`src/rtl/time_of_day_counter_if.sv`:
```
// Bus between the MSF decoder / second counter and the time-of-day counter.
// The master drives strobes and load data; the slave returns the BCD time.
interface time_of_day_counter_if;
  logic       second_inc_i;
  logic       load_i;
  logic [5:0] load_hh_i;
  logic [6:0] load_mm_i;
  logic       leap_sec_i;
  logic [5:0] hours_o;
  logic [6:0] minutes_o;
  logic [6:0] seconds_o;
  logic       minute_inc_o;
  logic       day_inc_o;
  logic       load_err_o;

  modport master (
    output second_inc_i, load_i, load_hh_i, load_mm_i, leap_sec_i,
    input  hours_o, minutes_o, seconds_o, minute_inc_o, day_inc_o, load_err_o
  );

  modport slave (
    input  second_inc_i, load_i, load_hh_i, load_mm_i, leap_sec_i,
    output hours_o, minutes_o, seconds_o, minute_inc_o, day_inc_o, load_err_o
  );
endinterface

```
`src/rtl/time_of_day_counter.sv`:
```
// 24-hour BCD time of day (hh:mm:ss) advanced by a 1 Hz strobe, with leap-second
// insertion, decoder time load and registered minute/day rollover strobes.
module time_of_day_counter #(
  parameter logic [5:0] RESET_HH = 6'h00,
  parameter logic [6:0] RESET_MM = 7'h00
) (
  input  logic                 clk_i,
  input  logic                 rst_ni,
  time_of_day_counter_if.slave bus
);

  localparam int unsigned HH_W = 6;
  localparam int unsigned MS_W = 7;

  logic [HH_W-1:0] hh_q, hh_d;
  logic [MS_W-1:0] mm_q, mm_d;
  logic [MS_W-1:0] ss_q, ss_d;
  logic            minute_inc_q, minute_inc_d;
  logic            day_inc_q, day_inc_d;
  logic            load_err_q, load_err_d;
  logic            load_valid;

  // Per-digit BCD increment; the caller handles the wrap of the tens digit.
  function automatic logic [MS_W-1:0] inc_bcd7(input logic [MS_W-1:0] v);
    if (v[3:0] == 4'd9) return {v[6:4] + 3'd1, 4'd0};
    else                return {v[6:4], v[3:0] + 4'd1};
  endfunction

  function automatic logic [HH_W-1:0] inc_bcd6(input logic [HH_W-1:0] v);
    if (v[3:0] == 4'd9) return {v[5:4] + 2'd1, 4'd0};
    else                return {v[5:4], v[3:0] + 4'd1};
  endfunction

  always_comb begin
    load_valid = (bus.load_mm_i[6:4] <= 3'd5) && (bus.load_mm_i[3:0] <= 4'd9) &&
                 (bus.load_hh_i[3:0] <= 4'd9) &&
                 ((bus.load_hh_i[5:4] < 2'd2) ||
                  ((bus.load_hh_i[5:4] == 2'd2) && (bus.load_hh_i[3:0] <= 4'd3)));
  end

  // Next-state: a valid load wins; otherwise the second strobe advances the clock.
  always_comb begin
    hh_d         = hh_q;
    mm_d         = mm_q;
    ss_d         = ss_q;
    minute_inc_d = 1'b0;
    day_inc_d    = 1'b0;
    load_err_d   = 1'b0;

    if (bus.load_i && load_valid) begin
      hh_d = bus.load_hh_i;
      mm_d = bus.load_mm_i;
      ss_d = 7'h00;
    end else begin
      load_err_d = bus.load_i;
      if (bus.second_inc_i) begin
        if ((ss_q == 7'h60) || ((ss_q == 7'h59) && !bus.leap_sec_i)) begin
          ss_d         = 7'h00;
          minute_inc_d = 1'b1;
          if (mm_q == 7'h59) begin
            mm_d = 7'h00;
            if (hh_q == 6'h23) begin
              hh_d      = 6'h00;
              day_inc_d = 1'b1;
            end else begin
              hh_d = inc_bcd6(hh_q);
            end
          end else begin
            mm_d = inc_bcd7(mm_q);
          end
        end else if (ss_q == 7'h59) begin
          ss_d = 7'h60;
        end else begin
          ss_d = inc_bcd7(ss_q);
        end
      end
    end
  end

  always_ff @(posedge clk_i) begin
    if (!rst_ni) begin
      hh_q         <= RESET_HH;
      mm_q         <= RESET_MM;
      ss_q         <= 7'h00;
      minute_inc_q <= 1'b0;
      day_inc_q    <= 1'b0;
      load_err_q   <= 1'b0;
    end else begin
      hh_q         <= hh_d;
      mm_q         <= mm_d;
      ss_q         <= ss_d;
      minute_inc_q <= minute_inc_d;
      day_inc_q    <= day_inc_d;
      load_err_q   <= load_err_d;
    end
  end

  assign bus.hours_o      = hh_q;
  assign bus.minutes_o    = mm_q;
  assign bus.seconds_o    = ss_q;
  assign bus.minute_inc_o = minute_inc_q;
  assign bus.day_inc_o    = day_inc_q;
  assign bus.load_err_o   = load_err_q;

endmodule

```
`src/flat_wrapper.sv`:
```
// flat-port wrapper written by rule: the top's interface ports become plain ports
module time_of_day_counter_flat 
#(
  parameter logic [5:0] RESET_HH = 6'h00,
  parameter logic [6:0] RESET_MM = 7'h00
)
  (clk_i, rst_ni, bus_second_inc_i, bus_load_i, bus_load_hh_i, bus_load_mm_i, bus_leap_sec_i, bus_hours_o, bus_minutes_o, bus_seconds_o, bus_minute_inc_o, bus_day_inc_o, bus_load_err_o);
  time_of_day_counter_if bus_i ();
  input  logic clk_i;
  input  logic rst_ni;
  input wire logic [$bits(bus_i.second_inc_i)-1:0] bus_second_inc_i;
  input wire logic [$bits(bus_i.load_i)-1:0] bus_load_i;
  input wire logic [$bits(bus_i.load_hh_i)-1:0] bus_load_hh_i;
  input wire logic [$bits(bus_i.load_mm_i)-1:0] bus_load_mm_i;
  input wire logic [$bits(bus_i.leap_sec_i)-1:0] bus_leap_sec_i;
  output wire logic [$bits(bus_i.hours_o)-1:0] bus_hours_o;
  output wire logic [$bits(bus_i.minutes_o)-1:0] bus_minutes_o;
  output wire logic [$bits(bus_i.seconds_o)-1:0] bus_seconds_o;
  output wire logic [$bits(bus_i.minute_inc_o)-1:0] bus_minute_inc_o;
  output wire logic [$bits(bus_i.day_inc_o)-1:0] bus_day_inc_o;
  output wire logic [$bits(bus_i.load_err_o)-1:0] bus_load_err_o;
  assign bus_i.second_inc_i = bus_second_inc_i;
  assign bus_i.load_i = bus_load_i;
  assign bus_i.load_hh_i = bus_load_hh_i;
  assign bus_i.load_mm_i = bus_load_mm_i;
  assign bus_i.leap_sec_i = bus_leap_sec_i;
  assign bus_hours_o = bus_i.hours_o;
  assign bus_minutes_o = bus_i.minutes_o;
  assign bus_seconds_o = bus_i.seconds_o;
  assign bus_minute_inc_o = bus_i.minute_inc_o;
  assign bus_day_inc_o = bus_i.day_inc_o;
  assign bus_load_err_o = bus_i.load_err_o;
  time_of_day_counter #(.RESET_HH(RESET_HH), .RESET_MM(RESET_MM)) u_core (.clk_i(clk_i), .rst_ni(rst_ni), .bus(bus_i));
endmodule
```
`config.mk`:
```
export PLATFORM = asap7
export DESIGN_NAME = time_of_day_counter_flat
export DESIGN_NICKNAME = d
export VERILOG_FILES = /design/src/rtl/time_of_day_counter_if.sv /design/src/rtl/time_of_day_counter.sv /design/src/flat_wrapper.sv
export SDC_FILE = /design/constraint.sdc
export NUM_CORES = 1
export LEC_CHECK = 0
export BUFFER_PORTS_ARGS = -buffer_cell BUFx3_ASAP7_75t_R
export CORE_MARGIN = 0.5
export CORE_UTILIZATION = 59
export CORNER = TC
export DETAILED_ROUTE_END_ITERATION = 16
export GPL_TIMING_DRIVEN = 1
export PLACE_DENSITY = 0.94
export SLEW_MARGIN = 20
export SYNTH_ARGS = -nofsm -noshare
export SYNTH_HDL_FRONTEND = slang
export SYNTH_SLANG_ARGS = --single-unit
```
`constraint.sdc`:
```
# times in ps, capacitances in fF
create_clock -name clk_i -period 790 [get_ports clk_i]
set_input_delay 158 -clock clk_i [delete_from_list [all_inputs] [get_ports clk_i]]
set_output_delay 158 -clock clk_i [all_outputs]
set_load 2 [all_outputs]
```
Word level (Yosys, flattened, before mapping) --
Index checks and enable logic that the tools add are counted. W data, S select, Z words.
Storage, ports and cells: bits in registers 23, input port bits 18, output and inout bits 23, word-level logic and storage cells 71
Cells by class: $add $sub $neg 6, order comparisons 5, equal/unequal tests 8, multiplexer cells 16, bitwise logic cells 4, reduce and logical (&&, ||, !) cells 23
Operator list (number):
- $mux W7 | 8
- $mux W6 | 6
- $eq A7 B7 Y1 const B | 3
- $add A4 B1 Y4 const B | 3
- $eq A4 B4 Y1 const B | 3
- $reduce_bool A3 Y1 | 3
- $le A4 B4 Y1 const B | 2
- $add A3 B1 Y3 const B | 2
- $eq A6 B6 Y1 const B | 1
- $logic_and A1 B1 Y1 | 6
- $reduce_and A3 Y1 | 2
- $reduce_bool A2 Y1 | 3
- $reduce_or A5 Y1 | 1
- $le A4 B2 Y1 const B | 1
- $not A1 Y1 | 4
- $reduce_and A2 Y1 | 2
- $reduce_and A4 Y1 | 1
- $le A3 B3 Y1 const B | 1
- $reduce_or A3 Y1 | 1
- $add A2 B1 Y2 const B | 1
- $eq A2 B2 Y1 const B | 1
- $logic_or A1 B1 Y1 | 2
- $lt A2 B2 Y1 const B | 1
- $mux W1 | 2
- 2 further kinds | 2

Longest topological paths before layout --
Gate-level depths: netlist of the first run.
depth after elaboration 7, depth in mapped cells 6, depth with buffers taken out 5

Worst setup path before layout of the first run --
OpenSTA, ideal clock, no wires.
kind input to register, start input bus_load_hh_i[5], end register u_core.hh_q[1], in the netlist u_core.bus.hours_o[1], library setup time 21.4 ps, arrival time 330.7 ps, required time 768.6 ps, slack 437.9 ps, stages 6, buffers on the path 2, cells stage by stage OA31x2 -> OR5x1 -> BUFx6f -> BUFx12f -> OA211x2 -> AOI211x1
On the way: longest elaborated chain between the ends 7, elaborated cells on any way between the ends 11, classes of those cells order compare (1); eq/ne (1); mux (1); reduce/logical (8)
Ends and longest elaborated chain:
- from (decl) | RTL line flat_wrapper.sv:13 | input wire logic [$bits(bus_i.load_hh_i)-1:0] bus_load_hh_i;
- $eq A2 B2 Y1 | RTL line time_of_day_counter.sv:38 | ((bus.load_hh_i[5:4] == 2'd2) && (bus.load_hh_i[3:0] <= 4'd3)));
- $logic_and A1 B1 Y1 | RTL line time_of_day_counter.sv:38
- $logic_or A1 B1 Y1 (*) | RTL line time_of_day_counter.sv:37 | ((bus.load_hh_i[5:4] < 2'd2) ||
- $logic_and A1 B1 Y1 (*) | RTL line time_of_day_counter.sv:36 | (bus.load_hh_i[3:0] <= 4'd9) &&
- $logic_and A1 B1 Y1 (*) | RTL line time_of_day_counter.sv:50 | if (bus.load_i && load_valid) begin
- $reduce_bool A2 Y1 (no line)
- $reduce_and A3 Y1 (no line)
- to (signal assigned) | RTL line time_of_day_counter.sv:89 | hh_q <= hh_d;
- to (decl) | RTL line time_of_day_counter.sv:15 | logic [HH_W-1:0] hh_q, hh_d;
Mark *: on every way between the ends. The rest lies on a longest branch, timed or not. A chain may end at the register's enable or synchronous reset.

Final worst setup path of the first run --
start input bus_load_hh_i[2], end register u_core.mm_q[1], in the netlist u_core.bus.minutes_o[1]
On the way: longest elaborated chain between the ends 7, elaborated cells on any way between the ends 11, classes of those cells order compare (2); mux (1); reduce/logical (8)
Ends and longest elaborated chain:
- $le A4 B2 Y1 | RTL line time_of_day_counter.sv:38
- $logic_and A1 B1 Y1 | RTL line time_of_day_counter.sv:38
- $logic_or A1 B1 Y1 | RTL line time_of_day_counter.sv:37
- $logic_and A1 B1 Y1 (*) | RTL line time_of_day_counter.sv:36
- $logic_and A1 B1 Y1 (*) | RTL line time_of_day_counter.sv:50
- $reduce_bool A2 Y1 (no line)
- $reduce_and A2 Y1 (no line)
- to (signal assigned) | RTL line time_of_day_counter.sv:90 | mm_q <= mm_d;
- to (decl) | RTL line time_of_day_counter.sv:16 | logic [MS_W-1:0] mm_q, mm_d;
Marked as above.

==> results of run 1 <==
==> final cells by class <==
class	count	area, sq um	area share, %
multi-input combinational	126	14.97	53.32
sequential	23	6.707	23.88
timing repair buffer	40	3.499	12.46
tap	46	1.341	4.777
inverter	27	1.268	4.517
clock buffer	4	0.2916	1.038
==> flip-flops by register name, indices dropped and copies added (netlist names) <==
signal / flops
u_core.bus.hours_o: 6
u_core.bus.seconds_o: 7
u_core.bus.load_err_o: 1
u_core.bus.day_inc_o: 1
u_core.bus.minutes_o: 7
u_core.bus.minute_inc_o: 1
==> cell usage in the layout (no fill, tap or decap), types with 4 or more instances in the layout <==
cell type  Yosys  final
DFFHQNx1      23     23
BUFx3          1     40
INVx2          4      4
AND2x2        18     18
AND4x1         5      5
INVx1         22     22
OAI21x1        4      4
NAND2x1        8      8
NOR2x1         6      6
OR4x1          6      6
OA211x2        5      5
OA31x2         7      7
XNOR2x2        7      7
BUFx2          2      4
AND3x1        12     12
OA21x2        13     13
AO21x1         5      5
==> per-stage QoR <==
step | worst slack (ps) | cell area, sq um
floorplan | 437.9 | 23.74
global placement | 369.8 | 27.79
detailed placement | 366.0 | 27.79
CTS | 421.7 | 28.08
global route | 418.2 | 28.08
finish | 421.7 | 28.08
==> cell families after synthesis <==
logic type / after synthesis / share of synthesized area [%]
AOI/OAI and AO/OA: 45 / 26.29
xor gates and xnor gates: 9 / 6.081
buffers and inverters: 33 / 8.661
DFF: 23 / 28.26
and+or+nand+nor: 72 / 30.71
==> metal layers <==
metal | share of wire (%) | global-route usage (%)
M6 | 0 | 0
M4 | 7.5 | 2.850
M7 | 0 | 0
M5 | 4.0 | 3.195
M3 | 50 | 22.45
M2 | 38 | 23.31
==> report_power, final <==
part	leakage, nW	switching [W]	internal (W)	total (W)
clock network	0.273	0.0000104	0.00000519	0.0000156
logic	22.0	0.00000646	0.00000803	0.0000145
registers	5.09	0.00000177	0.0000359	0.0000377
==> worst max-delay path: stages <==
cell,delay (ps)
BUFx3,16
OA21x2,26
OR5x1,102
AND2x2,54
AND2x2,29
AO221x1,31
==> final timing paths <==
| path | startpoint | to | slack [ps] |
|---|---|---|---|
| worst max-delay path | bus_load_hh_i[2] | u_core.bus.minutes_o[1] | 422 |
| worst min-delay path | u_core.bus.seconds_o[0] | u_core.bus.seconds_o[0] | 77 |
| worst max register to register | u_core.bus.seconds_o[1] | u_core.bus.hours_o[2] | 509 |
| worst min register to register | u_core.bus.seconds_o[0] | u_core.bus.seconds_o[0] | 77 |
==> flow_summary.toml, run 1 <==
[setup_path]
crit_required_ps = 839
cp-start-kind = "input port"
critPathCaptureType = "flip-flop"
worst-setup-path-type = "in2reg"
reg2regPathDepth = 5
arrival_ps = 417
critPathMaxFanout = 20

[pwr]
total_leakage_power_nw = 27.40
powerDensity_mw_per_mm2 = 2415
vdd_drop_max_uv = 778.6
power.total_w = 0.00006782

[clock_network]
clkTransAtPathRegs_ps = 39
ctsRootBufferMaster = "BUFx2"
cts_num_sinks = 23
cts-hold-fix-buffers = 0
tritoncts = "built"
htreeDepth = 1
cts_setup_buffers = 0
cts_buffers = 3
cts_resized = 0
clockBufferDepth = 2
clk-insertion-delay-late_ps = 49

[detailed_routing]
dr.pass1.iters = 2
wl_m3_microns = 213
drt_wl_total_microns = 424
antenna_left = 0
viasPerCell = 6.613
drt_iter0_markers = 66
dr_total_vias = 1759
m2_length_microns = 161
wl_m4_microns = 32
drc_errors = 0
wire_per_inst_microns = 1.594

[die]
fp.dieW_microns = 7.342
initial_core_util_pct = 61.02
fp.dieH_microns = 7.342
die_area_sq_um = 53.91
io_pins = 41
core.rowCount = 23
core_area_sq_um = 38.90

[final_layout]
fin_nets = 239
num_antenna_cells = 0
fillers = 191
final_layout_size_suffix_gt1_share_pct = 51.36
final_core_util_pct = 72.19
syn2layout_area_growth_pct = 18.31
final-instance-count-excl-fill = 266

[sta]
hold-worst-slack_ps = 76.89
maxSlewViolCount = 0
fmax_ghz = 2.715
fin_crit_sh_pct = 46.62
finalClockSkew_ps = 4.209
max_slew_margin_pct = 55.35
post-route-min-period_ps = 368.3
rsz0062_at_grt = "no"
setup_viol = 0
tightest_slew_ps = 142.9
setup_tns_ps = 0
hold_viol = 0

[yosys]
synth_most_common_cell = "DFFHQNx1"
ys_top_cells_by_count = "DFFHQNx1 (23), INVx1 (22), AND2x2 (18)"
netlist.area_leader.share_pct = 28.26
syn_area_sq_um = 23.74
synth_top_cell_by_area = "DFFHQNx1"
ys_types = 36
ys.flop_type = "DFFHQNx1"
syn-num-nets = 200
yosys-top-cells-area = "DFFHQNx1 (28%), AND2x2 (6.6%), OA31x2 (6.4%)"
seq_area_frac_synth_pct = 28.26
yosys_warnings = 1
synth.avg_cell_area_sq_um = 0.1304
synthArstFlopShare_pct = 0
ys_ff_latch = 23
syn_inst = 182

[global_route]
overflow = 0
grt_pass1_wl_microns = 713
grt_max_degree = 21
grt_util_all_layers_pct = 10.71
grt_pass1_vias = 1713

[placed_design]
post-place-cells = 262
gp_congestion = 0.5027
port_buffers = 40
dp_hpwl_microns = 336.2

[worst_hold_path]
hold_depth = 2
hp-class = "reg2reg"

[status]
status = "finished, final reports clean"

[job]
cap_violations = 0
No activity file was read; power rests on OpenSTA's default activity.
==> inputs of run 2 (changes only) <==
--- a/config.mk
+++ b/config.mk
@@ -7,11 +7,11 @@
 export LEC_CHECK = 0
 export BUFFER_PORTS_ARGS = -buffer_cell BUFx3_ASAP7_75t_R
 export CORE_MARGIN = 0.5
-export CORE_UTILIZATION = 59
+export CORE_UTILIZATION = 55
 export CORNER = TC
 export DETAILED_ROUTE_END_ITERATION = 16
 export GPL_TIMING_DRIVEN = 1
-export PLACE_DENSITY = 0.94
+export PLACE_DENSITY = 0.89
 export SLEW_MARGIN = 20
 export SYNTH_ARGS = -nofsm -noshare
 export SYNTH_HDL_FRONTEND = slang
==> constraint.sdc (replaced) <==
# times in ps, capacitances in fF
create_clock -name clk_i -period 350 [get_ports clk_i]
set_input_delay 70 -clock clk_i [delete_from_list [all_inputs] [get_ports clk_i]]
set_output_delay 70 -clock clk_i [all_outputs]
set_load 2 [all_outputs]
==> run 2 against run 1 <==
Net effect: register-to-register slack lost 440 ps; clock skew grew 1.7 ps; utilization shrank 3.9 points; routed wire length grew 3.3%; cell count grew 1.5%; critical endpoint is now u_core.bus.hours_o[2]; largest cell class unchanged.
==> flow_summary.toml, run 2 (synthesis results as in run 1) <==
[final_layout]
fillers = 224
mostFrequentLayoutCell = "BUFx3"
syn2layout_area_growth_pct = 20.82
fin_area_sq_um = 28.68
final_layout_size_suffix_gt1_share_pct = 51.80
num_antenna_cells = 0
fin_nets = 241
layout_common_cells = "BUFx3 (42), DFFHQNx1 (23), INVx1 (22), AND2x2 (18), OA21x2 (13)"

[sta]
maxSlewViolCount = 0
post-route-min-period_ps = 284.3
setup_tns_ps = 0
fmax_ghz = 3.518
rsz0062_at_grt = "no"
hold_viol = 0
finalClockSkew_ps = 5.889
tightest_slew_ps = 110.0
fin_crit_sh_pct = 81.23
max_slew_margin_pct = 65.64
hold-worst-slack_ps = 27.73
setup_viol = 0

[clock_network]
ctsRootBufferMaster = "BUFx2"
cts-hold-fix-buffers = 0
cts_buffers = 3
cts_resized = 0
cts_setup_buffers = 0
clockBufferDepth = 2
cts_num_sinks = 23
clkTransAtPathRegs_ps = 44
clk-insertion-delay-late_ps = 51
htreeDepth = 1
tritoncts = "built"

[worst_hold_path]
worstHoldStart = "bus_load_i"
hp-class = "in2reg"
hold_depth = 2
whs_endpoint = "u_core.bus.load_err_o"

[detailed_routing]
drt_wl_total_microns = 438
antenna_left = 0
drc_errors = 0
dr_total_vias = 1833
drt_iter0_markers = 16
wire_per_inst_microns = 1.622
dr.pass1.iters = 2
viasPerCell = 6.789

[global_route]
grt_util_all_layers_pct = 9.930
grt_pass1_vias = 1690
grt_pass1_wl_microns = 729
overflow = 0
grt_max_degree = 20

[die]
core_area_sq_um = 41.99
initial_core_util_pct = 56.53
core.rowCount = 24
fp.dieW_microns = 7.569
die_area_sq_um = 57.29
fp.dieH_microns = 7.569
io_pins = 41

[placed_design]
dp_hpwl_microns = 342
port_buffers = 40
gp_congestion = 0.5083
post_dp_cell_area_sq_um = 28.02

[setup_path]
reg2regPathDepth = 5
reg2reg_slack_ps = 66
critPathMaxFanout = 11
r2r-end = "u_core.bus.hours_o[2]"
r2r_start = "u_core.bus.seconds_o[1]"
worst-setup-path-type = "reg2reg"
critPathCaptureType = "flip-flop"
crit_required_ps = 389
arrival_ps = 323
cp-start-kind = "flip-flop"

[pwr]
power_switching_w = 0.00004425
swShare_pct = 24.46
powerDensity_mw_per_mm2 = 6307
combinationalPowerShare_pct = 18.3
pwr-share-seq_pct = 47.0
clockPowerShare_pct = 34.7
total_leakage_power_nw = 28.40
p_int_w = 0.0001366
vdd_drop_max_uv = 2612

[job]
cap_violations = 0

[status]
status = "finished, final reports clean"
[run 2: power groups by stage]
stage | Combinational [W] | Sequential, W | Clock [W]
after floorplan | 0.0000229 | 0.0000882 | 0
after global placement | 0.0000328 | 0.0000886 | 0
after detailed placement | 0.0000330 | 0.0000887 | 0
after CTS | 0.0000332 | 0.0000851 | 0.0000632
after global routing | 0.0000345 | 0.0000854 | 0.0000647
final | 0.0000331 | 0.0000851 | 0.0000627
[run 2: final cells by class]
| type | count | area, sq um | share of cell area [%] |
|---|---|---|---|
| sequential | 23 | 6.707 | 23.39 |
| timing repair buffer | 42 | 3.674 | 12.81 |
| inverter | 27 | 1.268 | 4.423 |
| tap | 48 | 1.400 | 4.881 |
| clock buffer | 4 | 0.6561 | 2.288 |
| multi-input combinational | 126 | 14.97 | 52.21 |
[run 2: worst max-delay path by stage]
stage / to / start / cells past startpoint / slack (ps)
detailed placement: u_core.bus.minutes_o[1] / bus_load_hh_i[2] / 6 / 31
floorplan: u_core.bus.hours_o[2] / u_core.bus.seconds_o[1] / 6 / 81
finish: u_core.bus.hours_o[2] / u_core.bus.seconds_o[1] / 5 / 66
CTS: u_core.bus.hours_o[2] / u_core.bus.seconds_o[1] / 5 / 66
global route: u_core.bus.hours_o[2] / u_core.bus.seconds_o[1] / 5 / 60
global placement: u_core.bus.minutes_o[1] / bus_load_hh_i[2] / 6 / 34
[run 2: per-layer routing]
layer	vias up	global-route usage, %	routed length (microns)
M5	0	2.670	14
M4	25	2.977	42
M6	0	0	0
M7	-	0	0
M1	726	-	-
M2	965	22.29	165
M3	117	20.12	215
[run 2: worst max-delay path, cell delays in order, from the launching register on]
cell and delay, ps:
DFFHQNx1 80, AND2x4 29, AND5x2 44, OA21x2 43, AND5x2 46, OA31x2 26
[run 2: stage by stage]
| step | power [W] | instances | util, % | setup WS (ps) |
|---|---|---|---|---|
| finish | 0.0001809 | 270 | 68.30 | 65.71 |
| global placement | 0.0001214 | 266 | 66.74 | 34.35 |
| global route | 0.0001845 | 270 | 68.30 | 60.28 |
| floorplan | 0.0001111 | 182 | - | 80.57 |
| CTS | 0.0001815 | 270 | 68.30 | 66.35 |
| detailed placement | 0.0001217 | 266 | 66.74 | 31.30 |
